**config.mk**
```make
export PLATFORM = ihp-sg13g2
export DESIGN_NAME = sevenseg_scan4_flat
export DESIGN_NICKNAME = d
export VERILOG_FILES = /design/src/rtl/sevenseg_pkg.sv /design/src/rtl/sevenseg_scan4_if.sv /design/src/rtl/sevenseg_scan4_seg_decode.sv /design/src/rtl/sevenseg_scan4.sv /design/src/flat_wrapper.sv
export SDC_FILE = /design/constraint.sdc
export NUM_CORES = 1
export LEC_CHECK = 0
export ABC_AREA = 1
export BUFFER_PORTS_ARGS = -buffer_cell sg13g2_buf_1
export CORE_ASPECT_RATIO = 1.4
export CORE_UTILIZATION = 30
export CTS_BUF_LIST = sg13g2_buf_8
export CTS_CLUSTER_SIZE = 5
export DETAILED_ROUTE_END_ITERATION = 7
export GPL_TIMING_DRIVEN = 0
export PLACE_DENSITY = 0.58
export SLEW_MARGIN = 20
export SYNTH_ARGS = -nofsm -noshare
export SYNTH_HDL_FRONTEND = slang
export SYNTH_SLANG_ARGS = --single-unit
```
**constraint.sdc**
```tcl
create_clock -name inClk -period 1.38 [get_ports inClk]
set_input_delay 0.069 -clock inClk [delete_from_list [all_inputs] [get_ports inClk]]
set_output_delay 0.069 -clock inClk [all_outputs]
set_load 0.05 [all_outputs]
```
**src/rtl/sevenseg_pkg.sv**
```systemverilog
// Shared constants and types for the four-digit seven-segment scanner.
// Segment codes are active-low {dp,g,f,e,d,c,b,a} with dp held off.
package sevenseg_pkg;

    localparam int NDIG = 4;

    localparam logic [7:0] SEG_OFF   = 8'hFF;
    localparam logic [3:0] ANODE_OFF = 4'hF;

    // Hex glyphs, indexed by digit value (entry 0 is the rightmost in this literal)
    localparam logic [15:0][7:0] SEG_CODE = {
        8'h8E, 8'h86, 8'hA1, 8'hC6,   // F E d C
        8'h83, 8'h88, 8'h90, 8'h80,   // b A 9 8
        8'hF8, 8'h82, 8'h92, 8'h99,   // 7 6 5 4
        8'hB0, 8'hA4, 8'hF9, 8'hC0    // 3 2 1 0
    };

    typedef enum logic [1:0] {
        SCAN0 = 2'd0,
        SCAN1 = 2'd1,
        SCAN2 = 2'd2,
        SCAN3 = 2'd3
    } scan_t;

endpackage

```
**src/rtl/sevenseg_scan4_if.sv**
```systemverilog
// Update handshake between the counter stages and the display driver.
interface sevenseg_scan4_if;

    logic [15:0] upd_data;
    logic [3:0]  upd_dp;
    logic        upd_valid;
    logic        upd_ready;

    modport master (
        output upd_data,
        output upd_dp,
        output upd_valid,
        input  upd_ready
    );

    modport slave (
        input  upd_data,
        input  upd_dp,
        input  upd_valid,
        output upd_ready
    );

endinterface

```
**src/rtl/sevenseg_scan4_seg_decode.sv**
```systemverilog
// Hex digit to active-low seven-segment pattern, dp enable folded into bit 7.
module seg_decode
    import sevenseg_pkg::*;
(
    input  logic [3:0] hex,
    input  logic       dp,
    output logic [7:0] seg
);

    // Table lookup; dp enable is active-high, segment bus is active-low
    always_comb begin
        seg = {~dp, SEG_CODE[hex][6:0]};
    end

endmodule

```
**src/rtl/sevenseg_scan4.sv**
```systemverilog
// Four-digit time-multiplexed seven-segment driver with a double-buffered
// update port. Optional leading-zero blanking: define SEVENSEG_LZB_EN.
module sevenseg_scan4
    import sevenseg_pkg::*;
#(
    parameter int REFRESH_DIV = 50000,
    parameter int BLANK_CYC   = 2
) (
    input  logic             inClk,
    input  logic             rst,
    sevenseg_scan4_if.slave  upd,
    output logic [3:0]       Anode,
    output logic [7:0]       Seven_Seg,
    output logic             frame_tick
);

    localparam int              CW        = (REFRESH_DIV > 1) ? $clog2(REFRESH_DIV) : 1;
    localparam logic [CW-1:0]   CNT_MAX   = CW'(REFRESH_DIV - 1);
    localparam logic [CW-1:0]   BLANK_END = CW'(BLANK_CYC);

    logic [CW-1:0]          cnt;
    scan_t                  state;
    scan_t                  state_nxt;
    logic [1:0]             idx;
    logic                   wrap;
    logic                   boundary;
    logic                   accept;

    logic [NDIG-1:0][3:0]   disp_data;
    logic [NDIG-1:0]        disp_dp;
    logic [NDIG-1:0][3:0]   pend_data;
    logic [NDIG-1:0]        pend_dp;
    logic                   pend_full;

    logic [3:0]             digit;
    logic                   digit_dp;
    logic                   lz_blank;
    logic [7:0]             seg_raw;
    logic [7:0]             seg_nxt;
    logic [3:0]             anode_nxt;

    assign upd.upd_ready = ~pend_full;

    // Slot/frame timing and handshake qualification
    always_comb begin
        idx      = state;
        wrap     = (cnt == CNT_MAX);
        boundary = wrap && (state == SCAN3);
        accept   = upd.upd_valid && ~pend_full;
    end

    // Refresh counter: one full count per digit slot
    always_ff @(posedge inClk or negedge rst) begin
        if (!rst)       cnt <= '0;
        else if (wrap)  cnt <= '0;
        else            cnt <= cnt + 1'b1;
    end

    // Scan state register
    always_ff @(posedge inClk or negedge rst) begin
        if (!rst) state <= SCAN0;
        else      state <= state_nxt;
    end

    // Scan next-state: advance one digit at each slot wrap
    always_comb begin
        state_nxt = state;
        if (wrap) begin
            unique case (state)
                SCAN0: state_nxt = SCAN1;
                SCAN1: state_nxt = SCAN2;
                SCAN2: state_nxt = SCAN3;
                SCAN3: state_nxt = SCAN0;
            endcase
        end
    end

    // Double buffer: accept into pending only when empty; promote on frame boundary.
    // accept and the boundary transfer are mutually exclusive on pend_full, so a
    // value captured in the boundary cycle waits for the next frame.
    always_ff @(posedge inClk or negedge rst) begin
        if (!rst) begin
            disp_data <= '0;
            disp_dp   <= '0;
            pend_data <= '0;
            pend_dp   <= '0;
            pend_full <= 1'b0;
        end else if (boundary && pend_full) begin
            disp_data <= pend_data;
            disp_dp   <= pend_dp;
            pend_full <= 1'b0;
        end else if (accept) begin
            pend_data <= upd.upd_data;
            pend_dp   <= upd.upd_dp;
            pend_full <= 1'b1;
        end
    end

    // Select the digit being scanned and decide leading-zero blanking
    always_comb begin
        digit    = disp_data[idx];
        digit_dp = disp_dp[idx];
`ifdef SEVENSEG_LZB_EN
        unique case (state)
            SCAN3:   lz_blank = (disp_data[3] == 4'h0);
            SCAN2:   lz_blank = (disp_data[3] == 4'h0) && (disp_data[2] == 4'h0);
            SCAN1:   lz_blank = (disp_data[3] == 4'h0) && (disp_data[2] == 4'h0)
                             && (disp_data[1] == 4'h0);
            default: lz_blank = 1'b0;
        endcase
`else
        lz_blank = 1'b0;
`endif
    end

    seg_decode u_seg_decode (
        .hex (digit),
        .dp  (digit_dp),
        .seg (seg_raw)
    );

    // Next output drive: dark during the anti-ghost window, else one digit lit
    always_comb begin
        anode_nxt = ANODE_OFF;
        seg_nxt   = SEG_OFF;
        if (cnt >= BLANK_END) begin
            anode_nxt = ~(4'b0001 << idx);
            seg_nxt   = lz_blank ? (seg_raw | 8'h7F) : seg_raw;
        end
    end

    // Registered outputs, one cycle behind the scan position
    always_ff @(posedge inClk or negedge rst) begin
        if (!rst) begin
            Anode      <= ANODE_OFF;
            Seven_Seg  <= SEG_OFF;
            frame_tick <= 1'b0;
        end else begin
            Anode      <= anode_nxt;
            Seven_Seg  <= seg_nxt;
            frame_tick <= boundary;
        end
    end

endmodule
```
**src/flat_wrapper.sv**
```systemverilog
// flat-port wrapper written by rule: the top's interface ports become plain ports
module sevenseg_scan4_flat import sevenseg_pkg::*;
#(
    parameter int REFRESH_DIV = 50000,
    parameter int BLANK_CYC   = 2
)
  (inClk, rst, Anode, Seven_Seg, frame_tick, upd_upd_data, upd_upd_dp, upd_upd_valid, upd_upd_ready);
  sevenseg_scan4_if upd_i ();
  input  logic inClk;
  input  logic rst;
  output logic [3:0] Anode;
  output logic [7:0] Seven_Seg;
  output logic frame_tick;
  input wire logic [$bits(upd_i.upd_data)-1:0] upd_upd_data;
  input wire logic [$bits(upd_i.upd_dp)-1:0] upd_upd_dp;
  input wire logic [$bits(upd_i.upd_valid)-1:0] upd_upd_valid;
  output wire logic [$bits(upd_i.upd_ready)-1:0] upd_upd_ready;
  assign upd_i.upd_data = upd_upd_data;
  assign upd_i.upd_dp = upd_upd_dp;
  assign upd_i.upd_valid = upd_upd_valid;
  assign upd_upd_ready = upd_i.upd_ready;
  sevenseg_scan4 #(.REFRESH_DIV(REFRESH_DIV), .BLANK_CYC(BLANK_CYC)) u_core (.inClk(inClk), .rst(rst), .upd(upd_i), .Anode(Anode), .Seven_Seg(Seven_Seg), .frame_tick(frame_tick));
endmodule
```
==> results of run 1 <==
state kept, by name (all words and copies together) (netlist names):
| signal | flops |
|---|---|
| u_core.pend_full | 1 |
| u_core.idx | 2 |
| u_core.pend_dp | 4 |
| u_core.pend_data | 16 |
| u_core.Anode | 4 |
| u_core.disp_dp | 4 |
| u_core.cnt | 16 |
| u_core.Seven_Seg | 8 |
| u_core.frame_tick | 1 |
| u_core.disp_data | 16 |
through the flow:
step / instance area, µm² / total power, mW
after floorplan: 5590 / 2.72
after global placement: 5850 / 2.77
after detailed placement: 6000 / 2.77
after CTS: 6550 / 4.24
after global routing: 6660 / 4.34
final: 6660 / 4.21
cell families after synthesis:
logic type	count (synthesis)	synth area share [%]
AOI/OAI and AO/OA	62	10.6
xor gates and xnor gates	8	2.08
buffers and inverters	67	6.81
DFF	72	63.1
and+or+nand+nor	121	17.5
worst max-delay path by stage:
| stage | to | from | slack (ns) |
|---|---|---|---|
| 2_1_floorplan | u_core.cnt[15]$_DFF_PN0_ | u_core.cnt[1]$_DFF_PN0_ | 0.09 |
| 3_3_place_gp | u_core.pend_data[13]$_DFFE_PN0P_ | rst | -0.64 |
| 3_5_place_dp | u_core.disp_data[8]$_DFFE_PN0P_ | u_core.cnt[10]$_DFF_PN0_ | -0.20 |
| 4_1_cts | u_core.cnt[15]$_DFF_PN0_ | u_core.cnt[0]$_DFF_PN0_ | 0.0005 |
| 5_1_grt | u_core.Seven_Seg[0]$_DFF_PN1_ | u_core.idx[0]$_DFFE_PN0P_ | -0.05 |
| 6_report | u_core.cnt[12]$_DFF_PN0_ | u_core.cnt[1]$_DFF_PN0_ | 0.09 |
metal layers:
metal | global-route usage, % | wire [µm]
Metal2 | 12.8 | 5820
Metal3 | 6.83 | 3810
Metal4 | 0 | 106
Metal5 | 0 | 0
cells in the final DEF (no fill, tap or decap), types with 4 or more instances in the layout:
cell type  count
o21ai_1       26
xnor2_1        5
buf_8         17
inv_1         64
a22oi_1        4
nor2b_1        5
buf_2          5
nor2_2         4
dfrbpq_1      67
a21oi_1       27
nand2_1       49
nand3_1        7
dfrbpq_2       5
buf_1         76
nor2_1        35
a221oi_1       4
nor3_1         8
report_power, final:
group / internal (mW) / switching, mW
logic: 0.0143 / 0.0325
registers: 2.70 / 0
clock network: 0.912 / 0.557
worst max-delay path: stages, from the launching register on:
cell	delay, ns
dfrbpq_2	0.20
nand2_2	0.07
nor3_2	0.14
nand3_1	0.14
nor3_2	0.12
nand3_1	0.14
buf_1	0.10
buf_1	0.08
o21ai_1	0.09
nor2b_1	0.10
repair_timing:
item / CTS / global route
pin swaps: 8 / 10
setup buffers: 12 / 7
setup endpoints to repair: 23 / 29
endpoints found under the hold margin: 0 / 0
gates resized for setup: 6 / 17
cell type report:
type	instances	area share (%)
Multi-Input combinational cell	191	25.8
Inverter	58	4.80
Clock inverter	8	0.654
Clock buffer	17	6.03
Buffer	9	1.01
Timing Repair Buffer	75	8.62
Sequential cell	72	53.1
==> reports/metrics.cfg, run 1 <==
[setup_path]
r2r_setup_slack_ns = 0.09
critPathArrivalTime_ns = 1.39
worstSetupStartpointType = register
path_max_fanout = 4
reg2reg_depth = 9
regToRegEndpoint = u_core.cnt[12]$_DFF_PN0_
criticalPathCategory = reg2reg
required_ns = 1.49
crit_path_end_kind = register
timing.rr.start = u_core.cnt[1]$_DFF_PN0_

[place]
dp.cells = 386
io_buffers = 36
place_ws_ns = -0.204
dp.final_hpwl_um = 7450
gp_congestion = 0.479

[route]
vias = 2365
dr.pass1.iters = 4
drt-vias-per-instance = 5.50
route.detailed.drc = 0
drtIter0Drc = 124
ant_nets = 0
finalWirelength_um = 9740
post_drt_wl_per_cell_um = 22.6

[min_path]
holdPathEnd = u_core.pend_data[7]$_DFFE_PN0P_
hold_start = upd_upd_data[7]
hp-class = in2reg
min_path_cells = 3

[grt]
grt_pass1_vias = 2463
grt_use_total_pct = 4.78
grt_max_degree = 17
antenna_found_initial = 0
grt_overflow = 0
grt_pass1_wl_um = 15700

[logic_synthesis]
synth.avg_cell_area_um2 = 16.9
yosysTopAreaCellShare_pct = 63.1
ys_ff_latch = 72
syn_nets = 353
yosysWarnings = 1
synth_common_cells = dfrbpq_1 (72), inv_1 (58), nand2_1 (49)
syn_area_um2 = 5590
yosys.area.top_type = dfrbpq_1
synth_ff_type = dfrbpq_1
synth_cells = 330
seq_area_frac_synth_pct = 63.1
synth_area_leaders = dfrbpq_1 (63%), nand2_1 (6.4%), inv_1 (5.6%), nor2_1 (5.1%), a21oi_1 (4.5%)
yosysUniqueCellTypes = 21
synth.most_common_cell = dfrbpq_1

[cells_and_area]
final_nets = 447
diodes = 0
layout-drive-gt1-share_pct = 9.77
ff_latch_area_um2 = 3540
fin_util_pct = 36.5
instances_no_fill = 430
fillerInstances = 1201
area_delta_synth_final_pct = 19.0
multiInputGateArea_um2 = 1710

[floorplan]
io_pins = 37
coreArea_um2 = 18200
die_w_um = 150
die_h_um = 197
num_tap_cells = 0
dieArea_um2 = 29600
rows = 42
initial_utilization_pct = 30.7

[sta]
fin_worst_skew_ns = 0.00423
drv_fanout = 1
fin_crit_ns = 1.29
fmax_mhz = 777
hold_viol_final = 0
setup_viol = 0
relSlewSlack_pct = 90.8
setup_slack_ns = 0.0925
setup_tns_ns = 0
tightest_slew_ns = 0.230
whs_ns = 0.0182
finalCritPeriodShare_pct = 93.3
slew_violations = 0

[status]
violations = max-fanout violations
status = complete, but fails checks

[flow_run]
max-cap-violations = 0

[clocking]
clk_pin_slew_ns = 0.03
root_buffer = buf_8
clock_latency_ns = 0.22
hold_buffers = 0
clock_path_buffers = 2
cts_tree = built
cts_max_level = 4
cts.sinks = 72
cts_made_buffers = 17

[pwr]
power_density_nw_per_um2 = 633
peakVddDrop_mv = 8.88
leakagePower_nw = 747

Note: power is estimated with default switching activity, not from simulation.
==> run 2, diff against run 1 <==
- CORE_ASPECT_RATIO: 1.4 -> 2
==> run 2 against run 1 <==
Global-route usage is 0.31 points higher. Die area is 1.5% higher. Critical endpoint is now u_core.disp_dp[1]$_DFFE_PN0P_. Non-clock buffer count up 8. Hold slack lost 0.0049 ns. Design area grew 2.3%. The flow still finishes with violations (max-fanout violations). Largest power group unchanged.
==> reports/metrics.cfg, run 2 (synthesis results as in run 1) <==
[status]
status = complete, but fails checks
violations = max-fanout violations

[pwr]
power_density_nw_per_um2 = 619  ; -2.3%
p_comb_share_pct = 1.3  ; +0.2 points
swShare_pct = 13.9  ; -0.13 points
p_int_mw = 3.63  ; +0.14%
leakagePower_nw = 736  ; -1.5%
p_clk_share_pct = 34.7  ; -0.2 points
peakVddDrop_mv = 4.66  ; -48%
p_switching_mw = 0.584  ; -0.97%
p_seq_share_pct = 64.0  ; about the same

[sta]
setup_viol = 0  ; unchanged
rsz0062_at_grt = true
fmax_mhz = 761  ; -2.0%
tightest_slew_ns = 0.272  ; +0.0424 ns
slew_violations = 0  ; unchanged
fin_crit_ns = 1.31  ; +0.0264 ns
hold_viol_final = 0  ; unchanged
relSlewSlack_pct = 89.1  ; -1.7 points
drv_fanout = 1  ; unchanged
finalCritPeriodShare_pct = 95.2  ; +1.9 points
fin_worst_skew_ns = 0.00870  ; +0.00447 ns
setup_slack_ns = 0.0660  ; -0.0264 ns

[setup_path]
critPathMaxStageDelay_ns = 0.20  ; about the same
crit_buf_inv = 4  ; +2
path_cells = inv_1 -> nor3_2 -> buf_1 -> nand3_1 -> nor2_2 -> nand2_2 -> buf_2 -> buf_4 -> o21ai_1
worstSetupStartpointType = register
crit_path_end_kind = register
criticalPathCategory = reg2reg
crit_slowest_cell = dfrbpq_1
critPathArrivalTime_ns = 1.41  ; +0.02 ns
path_max_fanout = 8  ; +4
critPathLaunch = u_core.cnt[3]$_DFF_PN0_
timing.rr.start = u_core.cnt[3]$_DFF_PN0_
critical-path-top-delay-family = simple AND/OR/NAND/NOR gates
required_ns = 1.47  ; -0.02 ns
r2r_setup_slack_ns = 0.07  ; -0.03 ns

[floorplan]
die_h_um = 228  ; +16%
coreArea_um2 = 18100  ; -0.38%
dieArea_um2 = 30000  ; +1.5%
initial_utilization_pct = 30.8  ; +0.12 points
io_pins = 37  ; unchanged
die_w_um = 132  ; -13%
num_tap_cells = 0  ; unchanged
rows = 50  ; +19%

[grt]
grt_use_total_pct = 5.09  ; +0.31 points
grt_pass1_wl_um = 16300  ; +3.9%
grt_max_degree = 17  ; unchanged
grt_overflow = 0  ; unchanged
antenna_found_initial = 0  ; unchanged
grt_pass1_vias = 2517  ; +2.2%

[place]
dp.final_hpwl_um = 7900  ; +6.1%
place_ws_ns = -0.262  ; -0.0576 ns
io_buffers = 36  ; unchanged
place_area_um2 = 6000  ; unchanged
gp_congestion = 0.481  ; +0.42%

[route]
ant_nets = 0  ; unchanged
dr.pass1.iters = 4  ; unchanged
metal2_length_um = 6200  ; +6.6%
metal4_length_um = 379  ; +260%
highest_layer = Metal4
drt-vias-per-instance = 5.54  ; +0.75%
drtIter0Drc = 72  ; -42%
post_drt_wl_per_cell_um = 23.7  ; +4.8%
dr_wl_metal3_um = 3820  ; +0.10%
finalWirelength_um = 10400  ; +6.8%
vias = 2427  ; +2.6%
route.detailed.drc = 0  ; unchanged

[cells_and_area]
largestRegisters = u_core.cnt x16, u_core.disp_data x16, u_core.pend_data x16
layout_commonest_cell = buf_1
layout_common_cells = buf_1 (80), inv_1 (63), dfrbpq_1 (62)
area_delta_synth_final_pct = 21.8
fin_util_pct = 37.5  ; +0.99 points
layout-drive-gt1-share_pct = 12.3  ; +2.6 points
final_nets = 455  ; +1.8%
design_area_um2 = 6810  ; +2.3%
diodes = 0  ; unchanged

[clocking]
cts_made_buffers = 17  ; unchanged
cts_max_level = 4  ; unchanged
clock_path_buffers = 2  ; unchanged
clock_latency_ns = 0.23  ; about the same
clk_pin_slew_ns = 0.03  ; about the same
cts_tree = built
cts.sinks = 72  ; unchanged
root_buffer = buf_8

[flow_run]
max-cap-violations = 0  ; unchanged

[min_path]
hold_start = upd_upd_data[0]
hp-class = in2reg

## run 2: final cells by class
type,instances,area (µm²)
fillers,1174,11300
flip-flops and latches,72,3550
multi-input cells,191,1740
repair buffers,83,660
clock buffers,17,401
inverters,58,321
plain buffers,9,102
clock inverters,8,43.5
## run 2: timing repair
| action | in CTS | in global routing |
|---|---|---|
| endpoints found under the setup margin | 26 | 29 |
| gates resized for setup | 6 | 32 |
| endpoints found under the hold margin | 1 | 2 |
| setup buffers | 20 | 5 |
| hold buffers | 1 | 2 |
| pin swaps | 9 | 14 |
## run 2: path summary, 6_finish.rpt
check	cells after the start	endpoint
worst max register to register	9	u_core.disp_dp[1]$_DFFE_PN0P_
worst min-delay path	3	u_core.pend_data[0]$_DFFE_PN0P_
min in group asynchronous	2	u_core.cnt[4]$_DFF_PN0_
max in group asynchronous	4	u_core.disp_data[10]$_DFFE_PN0P_
worst max-delay path	9	u_core.disp_dp[1]$_DFFE_PN0P_
worst min register to register	1	u_core.cnt[0]$_DFF_PN0_
## run 2: worst register-to-register path, stage delays in order, from the launching register on
cell      delay (ns)
dfrbpq_1        0.20
inv_1           0.06
nor3_2          0.13
buf_1           0.10
nand3_1         0.15
nor2_2          0.12
nand2_2         0.12
buf_2           0.12
buf_4           0.10
o21ai_1         0.08
## run 2: layer usage
layer	GRT usage, %	up-vias
Metal2	14.6	1056
Metal5	0	-
Metal3	6.68	47
Metal1	-	1324
Metal4	0.206	0
## run 2: through the flow
stage                     TNS, ns  hold slack [ns]  power [mW]  cells
final                           0           0.0133        4.21    438
after CTS                       0         0.000534        4.23    432
after floorplan                 0            0.166        2.72    330
after global routing       -0.181          -0.0115        4.32    438
after detailed placement    -3.99            0.247        2.77    386
after global placement     -44.74            0.247        2.77    366
## run 2: power groups by stage
stage	Sequential (mW)	Clock [mW]	Combinational (mW)
floorplan	2.72	0	0.0000254
global placement	2.73	0	0.0399
detailed placement	2.72	0	0.0506
CTS	2.69	1.49	0.0526
global route	2.69	1.57	0.0611
finish	2.70	1.46	0.0544
==> run 3, diff against run 2 <==
==> constraint.sdc (replaced) <==
create_clock -name inClk -period 1.38 [get_ports inClk]
set_input_delay 0.207 -clock inClk [delete_from_list [all_inputs] [get_ports inClk]]
set_output_delay 0.207 -clock inClk [all_outputs]
set_load 0.05 [all_outputs]
==> run 3 against run 2 <==
The run still ends with max-fanout violations unresolved. Die area unchanged. Sequential power about the same. Clock skew about the same. Sequential share of layout area up 0.38 points. Hold slack better by 0.14 ns. Non-clock buffer count down 3. Highest routed layer unchanged.
==> reports/metrics.cfg, run 3 (synthesis results as in run 1) <==
[cells_and_area]
fin_util_pct = 37.3  ; -0.27 points
diodes = 0  ; unchanged
layout_common_cells = buf_1 (80), inv_1 (63), dfrbpq_1 (62)
largestRegisters = u_core.cnt x16, u_core.disp_data x16, u_core.pend_data x16
design_area_um2 = 6760  ; -0.72%
layout-drive-gt1-share_pct = 12.4  ; +0.085 points
final_nets = 452  ; -0.66%
layout_commonest_cell = buf_1
area_delta_synth_final_pct = 20.9

[floorplan]
io_pins = 37  ; unchanged
die_w_um = 132  ; unchanged
coreArea_um2 = 18100  ; unchanged
num_tap_cells = 0  ; unchanged
die_h_um = 228  ; unchanged
initial_utilization_pct = 30.8  ; unchanged
rows = 50  ; unchanged
dieArea_um2 = 30000  ; unchanged

[pwr]
power_density_nw_per_um2 = 622  ; +0.60%
peakVddDrop_mv = 4.66  ; about the same
leakagePower_nw = 738  ; +0.27%

[setup_path]
criticalPathCategory = reg2reg
worstSetupStartpointType = register
required_ns = 1.47  ; about the same
critPathArrivalTime_ns = 1.41  ; about the same
reg2reg_depth = 9  ; unchanged
path_max_fanout = 8  ; unchanged
crit_path_end_kind = register

[sta]
setup_tns_ns = 0  ; unchanged
rsz0062_at_grt = true
fin_crit_ns = 1.32  ; +0.00798 ns
hold_viol_final = 0  ; unchanged
finalCritPeriodShare_pct = 95.8  ; +0.58 points
setup_viol = 0  ; unchanged
drv_fanout = 1  ; unchanged
fin_worst_skew_ns = 0.00857  ; -0.000125 ns
tightest_slew_ns = 0.273  ; +0.000520 ns
whs_ns = 0.151  ; +0.138 ns
slew_violations = 0  ; unchanged
fmax_mhz = 756  ; -0.60%
relSlewSlack_pct = 89.1  ; about the same

[clocking]
clk_pin_slew_ns = 0.03  ; about the same
root_buffer = buf_8
cts.sinks = 72  ; unchanged
clock_latency_ns = 0.23  ; about the same
cts_tree = built
hold_buffers = 0  ; -1
clock_path_buffers = 2  ; unchanged
cts_max_level = 4  ; unchanged
cts_made_buffers = 17  ; unchanged

[route]
drt-vias-per-instance = 5.58  ; +0.65%
dr_wl_metal3_um = 3810  ; about the same
ant_nets = 0  ; unchanged
metal4_length_um = 313  ; -17%
finalWirelength_um = 10400  ; about the same
post_drt_wl_per_cell_um = 23.9  ; +0.77%
vias = 2426  ; -0.041%
drtIter0Drc = 107  ; +49%
route.detailed.drc = 0  ; unchanged
dr.pass1.iters = 4  ; unchanged
metal2_length_um = 6280  ; +1.2%

[grt]
grt_pass1_vias = 2511  ; -0.24%
grt_pass1_wl_um = 16300  ; -0.13%
grt_overflow = 0  ; unchanged
grt_use_total_pct = 5.09  ; about the same
grt_max_degree = 17  ; unchanged
antenna_found_initial = 0  ; unchanged

[min_path]
hp-class = in2reg
min_path_cells = 3  ; unchanged

[status]
status = complete, but fails checks
violations = max-fanout violations

[place]
io_buffers = 36  ; unchanged
dp.final_hpwl_um = 7900  ; unchanged
gp_congestion = 0.481  ; unchanged
place_area_um2 = 6000  ; unchanged

[flow_run]
max-cap-violations = 0  ; unchanged

[run 3: changes by cell type in the layout (fill, tap and decap cells not counted)]
cell,before,now
dlygate4sd3_1,3,0
[run 3: path summary, 6_finish.rpt]
kind | slack, ns | end | from
worst min register to register | 0.26 | u_core.cnt[0]$_DFF_PN0_ | u_core.cnt[0]$_DFF_PN0_
worst min-delay path | 0.15 | u_core.pend_data[0]$_DFFE_PN0P_ | upd_upd_data[0]
min in group asynchronous | 0.40 | u_core.cnt[4]$_DFF_PN0_ | rst
worst max-delay path | 0.06 | u_core.disp_dp[1]$_DFFE_PN0P_ | u_core.cnt[3]$_DFF_PN0_
worst max register to register | 0.06 | u_core.disp_dp[1]$_DFFE_PN0P_ | u_core.cnt[3]$_DFF_PN0_
max in group asynchronous | 0.40 | u_core.disp_data[8]$_DFFE_PN0P_ | rst
[run 3: final cells by class]
class,instances,area [µm²]
Inverter,58,321
Timing Repair Buffer,80,611
Multi-Input combinational cell,191,1740
Fill cell,1178,11400
Clock inverter,8,43.5
Buffer,9,102
Clock buffer,17,401
Sequential cell,72,3550
[run 3: repair_timing]
action,CTS,global route
gates resized for setup,6,32
endpoints found under the setup margin,26,29
pin swaps,9,14
setup buffers,20,5
[run 3: critical path, cell delays in order (launching register included)]
cell      delay [ns]
dfrbpq_1        0.20
inv_1           0.06
nor3_2          0.12
buf_1           0.10
nand3_1         0.15
nor2_2          0.12
nand2_2         0.12
buf_2           0.12
buf_4           0.10
o21ai_1         0.09
[run 3: metal layers]
| metal | vias up | part of all wire (%) | global-route usage (%) |
|---|---|---|---|
| Metal2 | 1057 | 60 | 14.6 |
| Metal4 | 0 | 3.0 | 0.206 |
| Metal3 | 49 | 37 | 6.67 |
| Metal1 | 1320 | - | - |
| Metal5 | - | 0 | 0 |
[run 3: through the flow]
| stage | cells | setup WS, ns | power [mW] |
|---|---|---|---|
| finish | 435 | 0.0580 | 4.21 |
| global route | 435 | -0.0370 | 4.32 |
| CTS | 431 | 0.00331 | 4.23 |
| detailed placement | 386 | -0.262 | 2.77 |
| global placement | 366 | -0.754 | 2.77 |
| floorplan | 330 | 0.0895 | 2.72 |
[run 3: power by group]
part / switching, mW / internal, mW / total (mW)
clock network: 0.549 / 0.911 / 1.46
registers: 0 / 2.70 / 2.70
logic: 0.0350 / 0.0143 / 0.0493
